<file path="config.mk">
export PLATFORM = asap7
export DESIGN_NAME = asi_burst_agen
export DESIGN_NICKNAME = d
export VERILOG_FILES = /design/src/rtl/asi_burst_agen.sv
export SDC_FILE = /design/constraint.sdc
export NUM_CORES = 1
export LEC_CHECK = 0
export ABC_AREA = 1
export BUFFER_PORTS_ARGS = -buffer_cell BUFx2_ASAP7_75t_R
export CAP_MARGIN = 40
export CORE_UTILIZATION = 55
export CORNER = TC
export CTS_CLUSTER_DIAMETER = 25
export DETAILED_ROUTE_END_ITERATION = 12
export PLACE_DENSITY = 0.85
export SYNTH_ARGS = -nofsm -noshare
export SYNTH_HDL_FRONTEND = slang
export SYNTH_SLANG_ARGS = --single-unit
</file>
<file path="constraint.sdc">
# times in ps, capacitances in fF
create_clock -name ACLK -period 500 [get_ports ACLK]
set_input_delay 25 -clock ACLK [delete_from_list [all_inputs] [get_ports ACLK]]
set_output_delay 25 -clock ACLK [all_outputs]
set_load 2 [all_outputs]
</file>
<file path="src/rtl/asi_burst_agen.sv">
// asi_burst_agen: AXI burst beat generator (cmd_* in -> beat_* descriptors out, cmd_err on illegal, busy during burst)
module asi_burst_agen #(
  parameter int AXI_DW = 128,
  parameter int AXI_AW = 40,
  parameter int AXI_LW = 8,
  parameter int AXI_SW = 3,
  parameter int AXI_BURSTW = 2,
  parameter int CHK_4K = 1,
  localparam int BYTES = AXI_DW / 8,
  localparam int LANEW = $clog2(BYTES)
) (
  input  logic                  ACLK,
  input  logic                  ARESET,
  input  logic                  cmd_valid,
  output logic                  cmd_ready,
  input  logic [AXI_AW-1:0]     cmd_addr,
  input  logic [AXI_LW-1:0]     cmd_len,
  input  logic [AXI_SW-1:0]     cmd_size,
  input  logic [AXI_BURSTW-1:0] cmd_burst,
  output logic                  beat_valid,
  input  logic                  beat_ready,
  output logic [AXI_AW-1:0]     beat_addr,
  output logic [LANEW-1:0]      beat_lane_lo,
  output logic [LANEW-1:0]      beat_lane_hi,
  output logic [AXI_LW-1:0]     beat_idx,
  output logic                  beat_last,
  output logic                  cmd_err,
  output logic                  busy
);
  localparam logic [AXI_BURSTW-1:0] FIXED = AXI_BURSTW'(0);
  localparam logic [AXI_BURSTW-1:0] INCR = AXI_BURSTW'(1);
  localparam logic [AXI_BURSTW-1:0] WRAP = AXI_BURSTW'(2);
  localparam logic [AXI_BURSTW-1:0] RSVD = AXI_BURSTW'(3);
  typedef enum logic {IDLE, BURST} state_e;
  state_e state_q, state_d;
  logic [AXI_AW-1:0] addr_q, addr_d, wmask_q, wmask_d;
  logic [AXI_LW-1:0] len_q, len_d, idx_q, idx_d;
  logic [AXI_SW-1:0] size_q, size_d;
  logic [AXI_BURSTW-1:0] burst_q, burst_d;
  logic err_q, err_d;
  logic [AXI_AW-1:0] szm_c, wm_c, end_c, lenx_c, szm_q, inc_q, nxt_q;
  logic wlen_ok, illegal, acc, fire;
  assign lenx_c = AXI_AW'(cmd_len);
  assign szm_c = (AXI_AW'(1) << cmd_size) - AXI_AW'(1);
  assign wm_c = ((lenx_c + AXI_AW'(1)) << cmd_size) - AXI_AW'(1);
  // last byte-beat start of an INCR burst, used for the 4KB page check
  assign end_c = (cmd_addr & ~szm_c) + (lenx_c << cmd_size);
  assign wlen_ok = cmd_len == AXI_LW'(1) || cmd_len == AXI_LW'(3) || cmd_len == AXI_LW'(7) || cmd_len == AXI_LW'(15);
  assign illegal = cmd_burst == RSVD
                || (cmd_burst == WRAP && (!wlen_ok || (cmd_addr & szm_c) != '0))
                || cmd_size > AXI_SW'(LANEW)
                || (cmd_burst == FIXED && cmd_len > AXI_LW'(15))
                || (CHK_4K != 0 && cmd_burst == INCR && cmd_addr[AXI_AW-1:12] != end_c[AXI_AW-1:12]);
  assign szm_q = (AXI_AW'(1) << size_q) - AXI_AW'(1);
  assign inc_q = (addr_q & ~szm_q) + szm_q + AXI_AW'(1);
  // wrap keeps the upper bits of the window and lets only the in-window offset roll over
  assign nxt_q = burst_q == FIXED ? addr_q : burst_q == WRAP ? ((addr_q & ~wmask_q) | (inc_q & wmask_q)) : inc_q;
  assign beat_valid = state_q == BURST;
  assign busy = beat_valid;
  assign beat_last = beat_valid && idx_q == len_q;
  assign fire = beat_valid & beat_ready;
  assign cmd_ready = state_q == IDLE || (fire && beat_last);
  assign acc = cmd_valid & cmd_ready;
  assign beat_addr = addr_q;
  assign beat_idx = idx_q;
  assign beat_lane_lo = addr_q[LANEW-1:0];
  assign beat_lane_hi = addr_q[LANEW-1:0] | szm_q[LANEW-1:0];
  assign cmd_err = err_q;
  always_comb begin
    state_d = state_q;
    addr_d = addr_q;
    wmask_d = wmask_q;
    len_d = len_q;
    size_d = size_q;
    burst_d = burst_q;
    idx_d = idx_q;
    err_d = 1'b0;
    if (acc) begin
      err_d = illegal;
      state_d = illegal ? IDLE : BURST;
      if (!illegal) begin
        addr_d = cmd_addr;
        wmask_d = wm_c;
        len_d = cmd_len;
        size_d = cmd_size;
        burst_d = cmd_burst;
        idx_d = '0;
      end
    end else if (fire) begin
      state_d = beat_last ? IDLE : BURST;
      addr_d = beat_last ? addr_q : nxt_q;
      idx_d = beat_last ? idx_q : idx_q + AXI_LW'(1);
    end
  end
  always_ff @(posedge ACLK) begin
    if (ARESET) begin
      state_q <= IDLE;
      addr_q <= '0;
      wmask_q <= '0;
      len_q <= '0;
      size_q <= '0;
      burst_q <= '0;
      idx_q <= '0;
      err_q <= 1'b0;
    end else begin
      state_q <= state_d;
      addr_q <= addr_d;
      wmask_q <= wmask_d;
      len_q <= len_d;
      size_q <= size_d;
      burst_q <= burst_d;
      idx_q <= idx_d;
      err_q <= err_d;
    end
  end
endmodule

</file>
==> Word level (Yosys, flattened, before mapping) <==
Cells that the tools add are included.
{ "word_totals": {"ff_bits": 103, "in_bits": 57, "output_inout_bits": 61, "word_cells": 87} }
{ "op_classes": {"add_sub_neg": 8, "n_lt_le_gt_ge": 2, "eq_ne": 13, "n_shift": 4, "muxes": 14, "bitwise": 15, "reduce_logical": 23} }
{ "op_table": {"columns": ["operator", "count"], "rows": [
  ["$mux 40", 6],
  ["$and 40x40->40", 5],
  ["$not 40->40", 3],
  ["$add 40x40->40", 2],
  ["$shl 1x3->40 const A", 2],
  ["$sub 40x2->40 const B", 2],
  ["$add 40x1->40 const B", 1],
  ["$or 40x40->40", 1],
  ["$reduce_bool 40->1", 1],
  ["$shl 8x3->40", 1],
  ["$shl 9x3->40", 1],
  ["$sub 40x1->40 const B", 1],
  ["$mux 8", 4],
  ["$ne 28x28->1", 1],
  ["$add 8x1->9 const B", 1],
  ["$logic_or 1x1->1", 9],
  ["$add 8x1->8 const B", 1],
  ["$eq 8x1->1 const B", 1],
  ["$eq 8x2->1 const B", 1],
  ["$eq 8x3->1 const B", 1],
  ["$eq 8x4->1 const B", 1],
  ["$eq 8x8->1", 1],
  ["$gt 8x4->1 const B", 1],
  ["$eq 2x2->1 const B", 3],
  ["16 further kinds", 28]
]} }

==> Logic depth before layout (Yosys ltp) <==
Gate-level depths: netlist (run 1).
{ "depth": {"depth_word": 13, "mapped_depth": 23, "mapped_depth_nobuf": 20} }

==> Worst setup path after synthesis (run 1) <==
OpenSTA, ideal clock, no wires.
{ "synth_timing": {"kind": "flip-flop to flip-flop", "startpoint": "reg size_q[2]", "endpoint": "reg addr_q[34], in the netlist beat_addr[34]", "setup_ps": 20.2, "arrival_time_ps": 453.6, "t_required_ps": 479.8, "setup_slack_ps": 26.2, "stages_incl_launch_ff": 16, "n_path_buf": 1, "synth_period_minus_slack_ps": 473.8, "path_cell_list": "DFFHQNx1 > INVx1 > OR3x1 > BUFx2 > NAND2x1 > NOR2x1 > AND3x1 > AND3x1 > AND3x1 > NAND2x1 > OR3x1 > OAI21x1 > OA21x2 > AO21x1 > NOR2x1 > NOR2x1"} }
{ "synth_via": {"elab_chain_len": 13} }
{ "synth_lines": {"columns": ["item", "line_no", "source"], "rows": [
  ["from (decl)", "38", "logic [AXI_SW-1:0] size_q, size_d;"],
  ["from (signal assigned)", "110", "size_q <= size_d;"],
  ["$shl 1x3->40 (*)", "54", "assign szm_q = (AXI_AW'(1) << size_q) - AXI_AW'(1);"],
  ["$sub 40x2->40 (*)", "54", null],
  ["$not 40->40", "55", "assign inc_q = (addr_q & ~szm_q) + szm_q + AXI_AW'(1);"],
  ["$and 40x40->40", "55", null],
  ["$add 40x40->40 (*)", "55", null],
  ["$add 40x1->40 (*)", "55", null],
  ["$and 40x40->40", "57", "assign nxt_q = burst_q == FIXED ? addr_q : burst_q == WRAP ? ((addr_q & ~wmask_q) | (inc_q & wmask_q)) : inc_q ..."],
  ["$or 40x40->40", "57", null],
  ["$mux 40 (*) (2 in series)", "57", null],
  ["$mux 40 (*)", "91", "addr_d = beat_last ? addr_q : nxt_q;"],
  ["$mux 40 (*)", "89", "end else if (fire) begin"],
  ["$mux 40 (*)", "78", "if (acc) begin"],
  ["to (signal assigned)", "107", "addr_q <= addr_d;"],
  ["to (decl)", "36", "logic [AXI_AW-1:0] addr_q, addr_d, wmask_q, wmask_d;"]
]} }
Every way passes the cells marked *; elsewhere a longest branch is shown, timed or not. The select of a mux whose other input is x is not followed.
A chain may end at the register's enable or synchronous reset.

==> Worst setup path after layout (run 1) <==
{ "layout_timing": {"startpoint": "reg size_q[1]", "endpoint": "reg addr_q[38], in the netlist beat_addr[38]"} }
Same word-level chain as after synthesis.

==> summary.md, run 1 <==
| Metric | Value |
|---|---|
| Full die area | 264.7 um^2 |
| Top FF cell, synth | DFFHQNx1 |
| Pwr Density | 4812 nW/um^2 |
| Max Clk Rate | 2161 MHz |
| Total power | 0.0006112 W |
| Slew HR | 57.05% |
| Critical Path End Type | flip-flop |
| Net Count, Synth | 1091 |
| Critical path peak fanout | 7 |
| Drt pass-1 iters | 4 |
| Hold violation total from the final report | 0 |
| Die X | 16.27 um |
| Worst IR drop on VDD | 0.002650 V |
| Yosys top cell area share | 20.31% |
| Fill count | 1084 |
| Gate Count Post-Synth | 1034 |
| Main area contributors after synthesis | DFFHQNx1 20%, AOI21x1 10%, NOR2x1 10% |
| Syn Area/Cell | 0.1083 um^2 |
| Fin. max-slew vios | 0 |
| Synth async-reset ratio | 0% |
| RSZ-0062 raised after global routing | false |
| Worst-case clock buffer depth | 2 |
| Pleak | 111.2 nW |
| Port Buffers | 117 |
| Layout area overhead | 13.39% |
| Share of cells above drive strength 1 | 27.50% |
| Post-synthesis adder-cell area fraction | 0.1172% |
| Final number of setup-violating endpoints | 0 |
| Cts bufs inserted | 9 |
| DIE HEIGHT | 16.27 um |
| Yosys top cell by area | DFFHQNx1 |
| Antenna cell count | 0 |
| Synth cell count leaders | 149 x INVx1, 129 x NOR2x1, 103 x AO21x1 |
| Clk slew on worst S/H paths | 26 ps |
| CORE AREA | 199.4 um^2 |
| Largest net degree at the start of global routing | 43 |
| Final antenna-violating net count | 0 |
| Synth cell types | 39 |
| Final #Nets | 1234 |
| Worst-Skew Late Latency | 66 ps |
| Detailed Route Iter0 Violations | 130 |
| First-pass GRT wire length | 4032 um |
| Max-cap viol count | 0 |
| Flops & latches, synth | 78 |
| # IOs | 118 |
| Combinational family with the most area after synthesis | compound AO/OA/AOI/OAI gates |
| Initial cell density of the core | 56.17% |
| Post-DP HPWL | 2049 um |
| Crit Path Category | reg2reg |
| Total GRT Usage | 11.62% |
| H-tree levels | 3 |
| Num rows | 52 |
| Vias in the first global route | 8492 |
| Sinks on Clock Net | 78 |
| DR WL/cell | 1.956 um |
| CP required | 551 ps |
| Simple logic cell fraction of the synthesized area | 30.24% |
| CP Launch Type | flip-flop |
| Most common cell in the netlist | INVx1 |
| Layout Skew | 4.874 ps |
| Sequential area share after synthesis | 20.31% |
| Grt total ovfl | 0 |
| CTS tree | built |
| CTS Root Cell | BUFx4 |
| Via count | 9244 |
| Gpl congestion | 0.5747 |
| Setup_tns | 0 ps |
| WL final | 2516 um |
| Least-Margin Pin Slew | 137.4 ps |
| Synth Cell Area | 112.0 um^2 |
| XOR/XNOR Fraction of Synth Area | 4.452% |
| Yosys warns | 1 |
| Min Tclk post-route | 462.7 ps |
| Status | finished, final reports clean |
| Finished Core Util | 63.70% |
| Critical Path AT | 513 ps |
| DRC errors left | 0 |
| Final Cycle Share | 92.53% |
| Compound-gate portion of the synthesized area | 33.04% |
| Vias per cell | 7.188 |
| HP Class | in2reg |
[placed cells by master, fill, tap and decap left out, types with 3 or more instances in the layout]
| cell type | count |
|---|---|
| AO32x1 | 11 |
| NOR3x1 | 6 |
| INVx5 | 3 |
| BUFx3 | 53 |
| DFFHQNx1 | 78 |
| BUFx4 | 9 |
| AND3x1 | 65 |
| INVx1 | 149 |
| AOI21x1 | 97 |
| NOR2x1 | 129 |
| NAND2x1 | 76 |
| XNOR2x2 | 5 |
| AOI211x1 | 3 |
| NAND3x1 | 21 |
| BUFx2 | 132 |
| OAI22x1 | 4 |
| BUFx6f | 13 |
| NAND2x2 | 4 |
| OA211x2 | 5 |
| OA21x2 | 31 |
| OR3x1 | 20 |
| INVx2 | 8 |
| OAI21x1 | 83 |
| AND2x2 | 28 |
| XOR2x2 | 25 |
| AO21x1 | 103 |
[where the power goes]
group / internal (W) / total, W / switching [W] / leakage, nW
clock: 0.0000660 / 0.000138 / 0.0000722 / 2.63
sequential: 0.000205 / 0.000219 / 0.0000134 / 17.3
combinational: 0.000107 / 0.000254 / 0.000147 / 91.3
total: 0.000378 / 0.000611 / 0.000233 / 111
[registers in the layout (all words and copies together) (netlist names)]
name	flops
beat_valid	1
beat_addr	40
wmask_q	15
len_q	8
size_q	3
beat_idx	8
cmd_err	1
burst_q	2
[stage by stage]
step           setup slack (ps)  hold slack, ps  instance area (um^2)  std cells
2_1_floorplan             26.24           43.84                 112.0       1034
3_3_place_gp              22.92           52.90                 123.9       1255
6_report                  37.35           1.495                 127.0       1286
4_1_cts                   41.89          0.1888                 126.6       1280
5_1_grt                   21.61          0.1814                 127.0       1286
3_5_place_dp              15.53           53.55                 123.9       1255
[final timing paths]
path                     start             to  slack (ps)  cells past startpoint
setup / recovery     size_q[1]  beat_addr[38]          37                     14
hold / removal    cmd_burst[0]     burst_q[0]           1                      3
setup reg to reg     size_q[1]  beat_addr[38]          37                     14
hold reg to reg    wmask_q[12]    wmask_q[12]          53                      1
[what timing repair did]
action,CTS,global route
endpoints found under the hold margin,9,6
endpoints found under the setup margin,0,0
hold buffers,9,6
gates resized for setup,0,0
setup buffers,0,0
[critical path, stage by stage, from the launching register on]
cell	delay, ps
DFFHQNx1	65
NAND2x1	20
OR3x1	29
NAND2x1	21
NOR2x1	27
AND3x1	46
AND3x1	36
AND3x1	48
AND3x1	51
INVx1	14
OR3x1	31
AOI21x1	13
AO21x1	21
NAND2x1	11
AOI21x1	12
[per-layer routing]
metal / global-route usage (%) / vias to the layer above / routed length (um)
M3: 24.20 / 659 / 1247
M1: - / 3680 / -
M4: 2.798 / 68 / 328
M5: 2.518 / 0 / 61
M6: 0 / 0 / 0
M2: 26.51 / 4837 / 879
M7: 0 / - / 0
[logic make-up after synthesis]
| logic type | after synthesis |
|---|---|
| AND/OR/NAND/NOR | 357 |
| AO/OA/AOI/OAI | 343 |
| buffers and inverters | 224 |
| flip-flops | 78 |
| XOR/XNOR | 31 |
| adder cells (fa/ha/maj) | 1 |
[area by class of cell]
cell class / count / area [um^2] / share of cell area, %
sequential: 78 / 22.74 / 17.91
multi-input combinational: 732 / 75.99 / 59.83
clock buffer: 11 / 1.560 / 1.228
clock inverter: 5 / 0.4520 / 0.3559
inverter: 158 / 7.071 / 5.568
timing repair buffer: 198 / 16.15 / 12.72
tap: 104 / 3.033 / 2.388
Power figures use the tool's default switching activity.
==> inputs of run 2 (changes only) <==
Settings changed: MAX_ROUTING_LAYER set to M5, SETUP_SLACK_MARGIN set to 40.0, SLEW_MARGIN set to 30.
==> summary.md, run 2 (synthesis results as in run 1) <==
| Metric | Value |
|---|---|
| FF-to-FF setup slack | 57 ps (was 37 ps) |
| DRC errors left | 0 (unchanged) |
| WL final | 2495 um (was 2516 um) |
| Die X | 16.27 um (unchanged) |
| Critical Path End Type | flip-flop (unchanged) |
| Num rows | 52 (unchanged) |
| Max Clk Rate | 2260 MHz (was 2161 MHz) |
| M2 WL | 897 um (was 879 um) |
| DIE HEIGHT | 16.27 um (unchanged) |
| Final number of setup-violating endpoints | 0 (unchanged) |
| Via count | 9069 (was 9244) |
| Vias per cell | 7.124 (was 7.188) |
| DP Area | 123.5 um^2 (was 123.9 um^2) |
| Antenna cell count | 0 (unchanged) |
| Least-Margin Pin Slew | 146.8 ps (was 137.4 ps) |
| Clk slew on worst S/H paths | 27 ps (was 26 ps) |
| Initial cell density of the core | 56.17% (unchanged) |
| Most frequent cells in the layout | 149 x INVx1, 129 x NOR2x1, 125 x BUFx2 (was 149 x INVx1, 132 x BUFx2, 129 x NOR2x1) |
| Worst-Skew Late Latency | 65 ps (was 66 ps) |
| Gpl congestion | 0.6333 (was 0.5747) |
| Multi-input gate area | 76.21 um^2 (was 75.99 um^2) |
| # IOs | 118 (unchanged) |
| Slowest cell on the critical path | DFFHQNx1 (unchanged) |
| Setup_tns | 0 ps (unchanged) |
| Final Cycle Share | 88.50% (was 92.53%) |
| HP Class | in2reg (unchanged) |
| Crit path top cell by count | NOR2x1 (was AND3x1) |
| Fin. max-slew vios | 0 (unchanged) |
| DR WL/cell | 1.960 um (was 1.956 um) |
| Sinks on Clock Net | 78 (unchanged) |
| Fill count | 1055 (was 1084) |
| Detailed Route Iter0 Violations | 201 (was 130) |
| Delay of the slowest critical-path stage | 63 ps (was 65 ps) |
| Post-DP HPWL | 2033 um (was 2049 um) |
| Hold violation total from the final report | 0 (unchanged) |
| Status | finished, final reports clean (unchanged) |
| Total GRT Usage | 14.87% (was 11.62%) |
| CP required | 554 ps (was 551 ps) |
| Crit Path Category | reg2reg (unchanged) |
| Port Buffers | 117 (unchanged) |
| Grt total ovfl | 0 (unchanged) |
| Full die area | 264.7 um^2 (unchanged) |
| Largest register FFs | 40 (unchanged) |
| CTS Root Cell | BUFx4 (unchanged) |
| WL M3 | 1241 um (was 1247 um) |
| Largest net degree at the start of global routing | 43 (unchanged) |
| Seq. cell area | 22.74 um^2 (unchanged) |
| Cts bufs inserted | 9 (unchanged) |
| CORE AREA | 199.4 um^2 (unchanged) |
| Share of cells above drive strength 1 | 27.12% (was 27.50%) |
| Critical-path cell list | INVx1 -> OR3x1 -> NAND2x1 -> NOR2x1 -> AND3x2 -> AND3x2 -> AND3x4 -> NAND2x2 -> OR3x1 -> OAI21x1 -> OA21x2 -> AO21x1 -> NOR2x1 -> NOR2x1 (was NAND2x1 -> OR3x1 -> NAND2x1 -> NOR2x1 -> AND3x1 -> AND3x1 -> AND3x1 -> AND3x1 -> INVx1 -> OR3x1 -> AOI21x1 -> AO21x1 -> NAND2x1 -> AOI21x1) |
| Pleak | 109.8 nW (was 111.2 nW) |
| RSZ-0062 raised after global routing | false (unchanged) |
| Min Tclk post-route | 442.5 ps (was 462.7 ps) |
| Final #Nets | 1221 (was 1234) |
| M4 Routed Length | 290 um (was 328 um) |
| Pwr Density | 4669 nW/um^2 (was 4812 nW/um^2) |
| Final instance area | 126.2 um^2 (was 127.0 um^2) |
| CTS tree | built (unchanged) |
| Slew HR | 54.11% (was 57.05%) |
| Worst IR drop on VDD | 0.001877 V (was 0.002650 V) |
| Layout Skew | 5.101 ps (was 4.874 ps) |
| Max-cap viol count | 0 (unchanged) |
| Layout area overhead | 12.64% (was 13.39%) |
| Worst-case clock buffer depth | 2 (unchanged) |
| Commonest non-fill, non-tap cell in the layout | INVx1 (unchanged) |
| Top Layer Used | M5 (unchanged) |
| Critical Path AT | 496 ps (was 513 ps) |
| Drt pass-1 iters | 3 (was 4) |
| H-tree levels | 3 (unchanged) |
| Final antenna-violating net count | 0 (unchanged) |
| CP Launch Type | flip-flop (unchanged) |
| First-pass GRT wire length | 3982 um (was 4032 um) |
| Vias in the first global route | 8428 (was 8492) |
| Critical path peak fanout | 7 (unchanged) |
==> run 2: changes by cell type in the layout (fill, tap and decap cells not counted), sizes merged <==
cell / before / now
BUF: 209 / 197
CKINVDC: 0 / 1
INV: 163 / 161
==> run 2: critical path: cells and delay by family, from the launching register on <==
family                 cells  cell delay, ps
and+or+nand+nor           10             281
AOI/OAI and AO/OA          3              59
buffers and inverters      1              24
DFF                        1              63
==> run 2: what timing repair did <==
action                     4_1_cts  5_1_grt
setup buffers                    0        1
setup endpoints to repair        2        5
resized for setup                2        2
hold buffers                     7        0
hold endpoints to repair         7        0
pin swaps                        0        0
==> run 2: cell type report <==
class	count	area share, %
Tap cell	104	2.404
Clock buffer	12	1.040
Multi-Input combinational cell	732	60.41
Timing Repair Buffer	185	12.09
Clock inverter	4	0.4276
Inverter	158	5.605
Sequential cell	78	18.03
==> run 2: through the flow <==
stage	total power, W	hold WS, ps	util (%)	worst slack, ps	instances
2_1_floorplan	0.0004313	43.84	-	41.03	1034
3_3_place_gp	0.0004734	52.50	61.95	9.007	1249
3_5_place_dp	0.0004762	53.43	61.95	0.7697	1249
4_1_cts	0.0005889	0.2705	63.17	38.46	1272
5_1_grt	0.0006064	0.5080	63.27	41.39	1273
6_report	0.0005890	1.968	63.27	57.48	1273
==> run 2: path summary, 6_finish.rpt <==
kind                              startpoint             to  cells past startpoint
worst min register to register   wmask_q[12]    wmask_q[12]                      1
worst max-delay path               size_q[1]  beat_addr[34]                     14
worst max register to register     size_q[1]  beat_addr[34]                     14
worst min-delay path            cmd_addr[24]  beat_addr[24]                      4
==> run 2: where the power goes <==
part / internal, W / switching [W] / total [W]
Clock: 0.0000502 / 0.0000684 / 0.000119
Sequential: 0.000205 / 0.0000135 / 0.000219
Combinational: 0.000106 / 0.000146 / 0.000252
==> run 2: routing by layer <==
| metal | GRT usage [%] | up-vias |
|---|---|---|
| M3 | 24.18 | 564 |
| M1 | - | 3653 |
| M2 | 26.49 | 4788 |
| M4 | 1.786 | 64 |
| M5 | 2.595 | 0 |
| M7 | - | - |
| M6 | - | 0 |
==> inputs of run 3 (changes only) <==
Settings changed: CORE_ASPECT_RATIO set to 0.7.
==> summary.md, run 3 (synthesis results as in run 1) <==
| Metric | Value |
|---|---|
| Status | finished, final reports clean (unchanged) |
| DIE HEIGHT | 13.94 um (was 16.27 um) |
| WL final | 2602 um (was 2495 um) |
| Final number of setup-violating endpoints | 0 (unchanged) |
| Cts bufs inserted | 9 (unchanged) |
| P_sw | 0.0002334 W (was 0.0002280 W) |
| Finished Core Util | 63.57% (was 63.27%) |
| Final antenna-violating net count | 0 (unchanged) |
| Largest register FFs | 40 (unchanged) |
| Dpl ws | -7.142 ps (was 0.7697 ps) |
| DRC errors left | 0 (unchanged) |
| Via count | 9336 (was 9069) |
| Switching share of power | 37.45% (was 38.71%) |
| Share of cells above drive strength 1 | 26.84% (was 27.12%) |
| Full die area | 265.6 um^2 (was 264.7 um^2) |
| Num rows | 43 (was 52) |
| Clock network fraction of design power | 24.5% (was 20.1%) |
| Critical Path End Type | flip-flop (unchanged) |
| Least-Margin Pin Slew | 157.5 ps (was 146.8 ps) |
| RSZ-0062 raised after global routing | false (unchanged) |
| Drt pass-1 iters | 4 (was 3) |
| Die X | 19.06 um (was 16.27 um) |
| Worst-case clock buffer depth | 2 (unchanged) |
| Total GRT Usage | 15.53% (was 14.87%) |
| Family with the most delay on the worst path | simple AND/OR/NAND/NOR gates (unchanged) |
| Total power | 0.0006233 W (was 0.0005890 W) |
| Most frequent cells in the layout | 149 x INVx1, 129 x NOR2x1, 127 x BUFx2 (was 149 x INVx1, 129 x NOR2x1, 125 x BUFx2) |
| WP buf/inv | 7 (was 1) |
| Antenna cell count | 0 (unchanged) |
| Commonest non-fill, non-tap cell in the layout | INVx1 (unchanged) |
| Post-DP HPWL | 2126 um (was 2033 um) |
| Port Buffers | 117 (unchanged) |
| Vias per cell | 7.457 (was 7.124) |
| Critical Path AT | 493 ps (was 496 ps) |
| FF-to-FF path depth | 14 (unchanged) |
| Slowest cell on the critical path | BUFx6f (was DFFHQNx1) |
| Sinks on Clock Net | 78 (unchanged) |
| Initial cell density of the core | 56.71% (was 56.17%) |
| Pleak | 110.2 nW (was 109.8 nW) |
| Worst-Skew Late Latency | 65 ps (about the same) |
| HP Class | in2reg (unchanged) |
| Largest net degree at the start of global routing | 43 (unchanged) |
| Worst IR drop on VDD | 0.002919 V (was 0.001877 V) |
| DR WL/cell | 2.078 um (was 1.960 um) |
| Layout area overhead | 12.08% (was 12.64%) |
| Clk slew on worst S/H paths | 26 ps (was 27 ps) |
| Hold violation total from the final report | 0 (unchanged) |
| Critical path peak fanout | 22 (was 7) |
| Layout Skew | 4.467 ps (was 5.101 ps) |
| Final Cycle Share | 88.28% (was 88.50%) |
| Gpl congestion | 0.7072 (was 0.6333) |
| Min Tclk post-route | 441.4 ps (was 442.5 ps) |
| Slew HR | 50.77% (was 54.11%) |
| Setup_tns | 0 ps (unchanged) |
| Final #Nets | 1218 (was 1221) |
| Combinational power share | 40.4% (was 42.8%) |
| Flop pwr share | 35.1% (was 37.1%) |
| H-tree levels | 3 (unchanged) |
| Placed insts | 1225 (was 1249) |
| CTS tree | built (unchanged) |
| Grt total ovfl | 0 (unchanged) |
| Crit Path Category | in2reg (was reg2reg) |
| Vias in the first global route | 8459 (was 8428) |
| FF-to-FF setup slack | 62 ps (was 57 ps) |
| First-pass GRT wire length | 4133 um (was 3982 um) |
| Layout Cells excl Fill | 1252 (was 1273) |
| Internal Power | 0.0003898 W (was 0.0003609 W) |
| Max-cap viol count | 0 (unchanged) |
| Max Clk Rate | 2265 MHz (was 2260 MHz) |
| Pwr Density | 4966 nW/um^2 (was 4669 nW/um^2) |
| CORE AREA | 197.5 um^2 (was 199.4 um^2) |
| # IOs | 118 (unchanged) |
| Hold Path Depth | 4 (unchanged) |
| Final worst setup slack | 58.58 ps (was 57.48 ps) |
| Delay of the slowest critical-path stage | 37 ps (was 63 ps) |
| Detailed Route Iter0 Violations | 259 (was 201) |
| Critical-path cell list | BUFx2 -> INVx2 -> NOR2x1 -> INVx1 -> NOR2x1 -> INVx2 -> NAND3x1 -> NAND2x2 -> NOR2x1 -> NAND2x1 -> INVx1 -> OAI21x1 -> NAND3x1 -> NAND2x1 -> NAND3x1 -> AOI21x1 -> NAND2x1 -> BUFx6f -> BUFx6f -> AO21x1 -> AOI21x1 (was INVx1 -> OR3x1 -> NAND2x1 -> NOR2x1 -> AND3x2 -> AND3x2 -> AND3x4 -> NAND2x2 -> OR3x1 -> OAI21x1 -> OA21x2 -> AO21x1 -> NOR2x1 -> NOR2x1) |
| CTS Root Cell | BUFx4 (unchanged) |
| CP required | 551 ps (was 554 ps) |
| CP Launch Type | primary input (was flip-flop) |
| Fin. max-slew vios | 0 (unchanged) |
| Worst path depth | 21 (was 14) |
==> run 3: cell count changes in the layout (fill, tap and decap cells not counted), sizes merged <==
cell	delta
INV	+1
CKINVDC	-1
BUF	-3
==> run 3: final cells by class <==
class / count / area, um^2
Clock buffer: 12 / 1.910
Clock inverter: 4 / 0.3791
Fill cell: 1009 / 71.95
Inverter: 158 / 7.071
Multi-Input combinational cell: 732 / 76.15
Sequential cell: 78 / 22.74
Tap cell: 86 / 2.508
Timing Repair Buffer: 182 / 14.77
==> run 3: timing repair <==
item                                    in CTS  in global routing
gates resized for setup                      0                  3
hold buffers                                 7                  3
endpoints found under the setup margin       0                  5
hold endpoints to repair                     7                  3
setup buffers                                0                  1
==> run 3: path summary, 6_finish.rpt <==
path                               startpoint            end
worst min-delay path             cmd_addr[30]  beat_addr[30]
worst min register to register  beat_addr[13]  beat_addr[13]
worst max register to register      size_q[2]  beat_addr[36]
worst max-delay path              cmd_size[1]       len_q[2]
==> run 3: worst register-to-register path: cells and delay by family (launching register included) <==
kind | cells | stage delay [ps]
simple gates | 11 | 290
buf+inv | 2 | 50
flops | 1 | 58
compound gates | 1 | 28
==> run 3: power groups by stage <==
stage / clock network (W) / registers (W) / logic, W
after detailed placement: 0 / 0.000227 / 0.000249
after global routing: 0.000158 / 0.000220 / 0.000263
after CTS: 0.000153 / 0.000219 / 0.000250
final: 0.000153 / 0.000219 / 0.000252
after floorplan: 0 / 0.000225 / 0.000207
after global placement: 0 / 0.000227 / 0.000246
==> run 3: layer usage <==
layer  vias to the layer above  global-route usage [%]  share of wire, %  wire (um)
M2                        4895                   29.80                38        980
M5                           0                   1.801               2.7         69
M6                           0                       -                 0          0
M1                        3648                       -                 -          -
M4                         104                   3.663                15        379
M7                           -                       -                 0          0
M3                         689                   22.64                45       1173
==> run 3: through the flow <==
stage               hold slack [ps]  area, um^2
global route                 0.2482       125.5
CTS                         0.04369       125.1
global placement              52.86       122.3
finish                        2.419       125.5
floorplan                     43.84       112.0
detailed placement            53.76       122.3
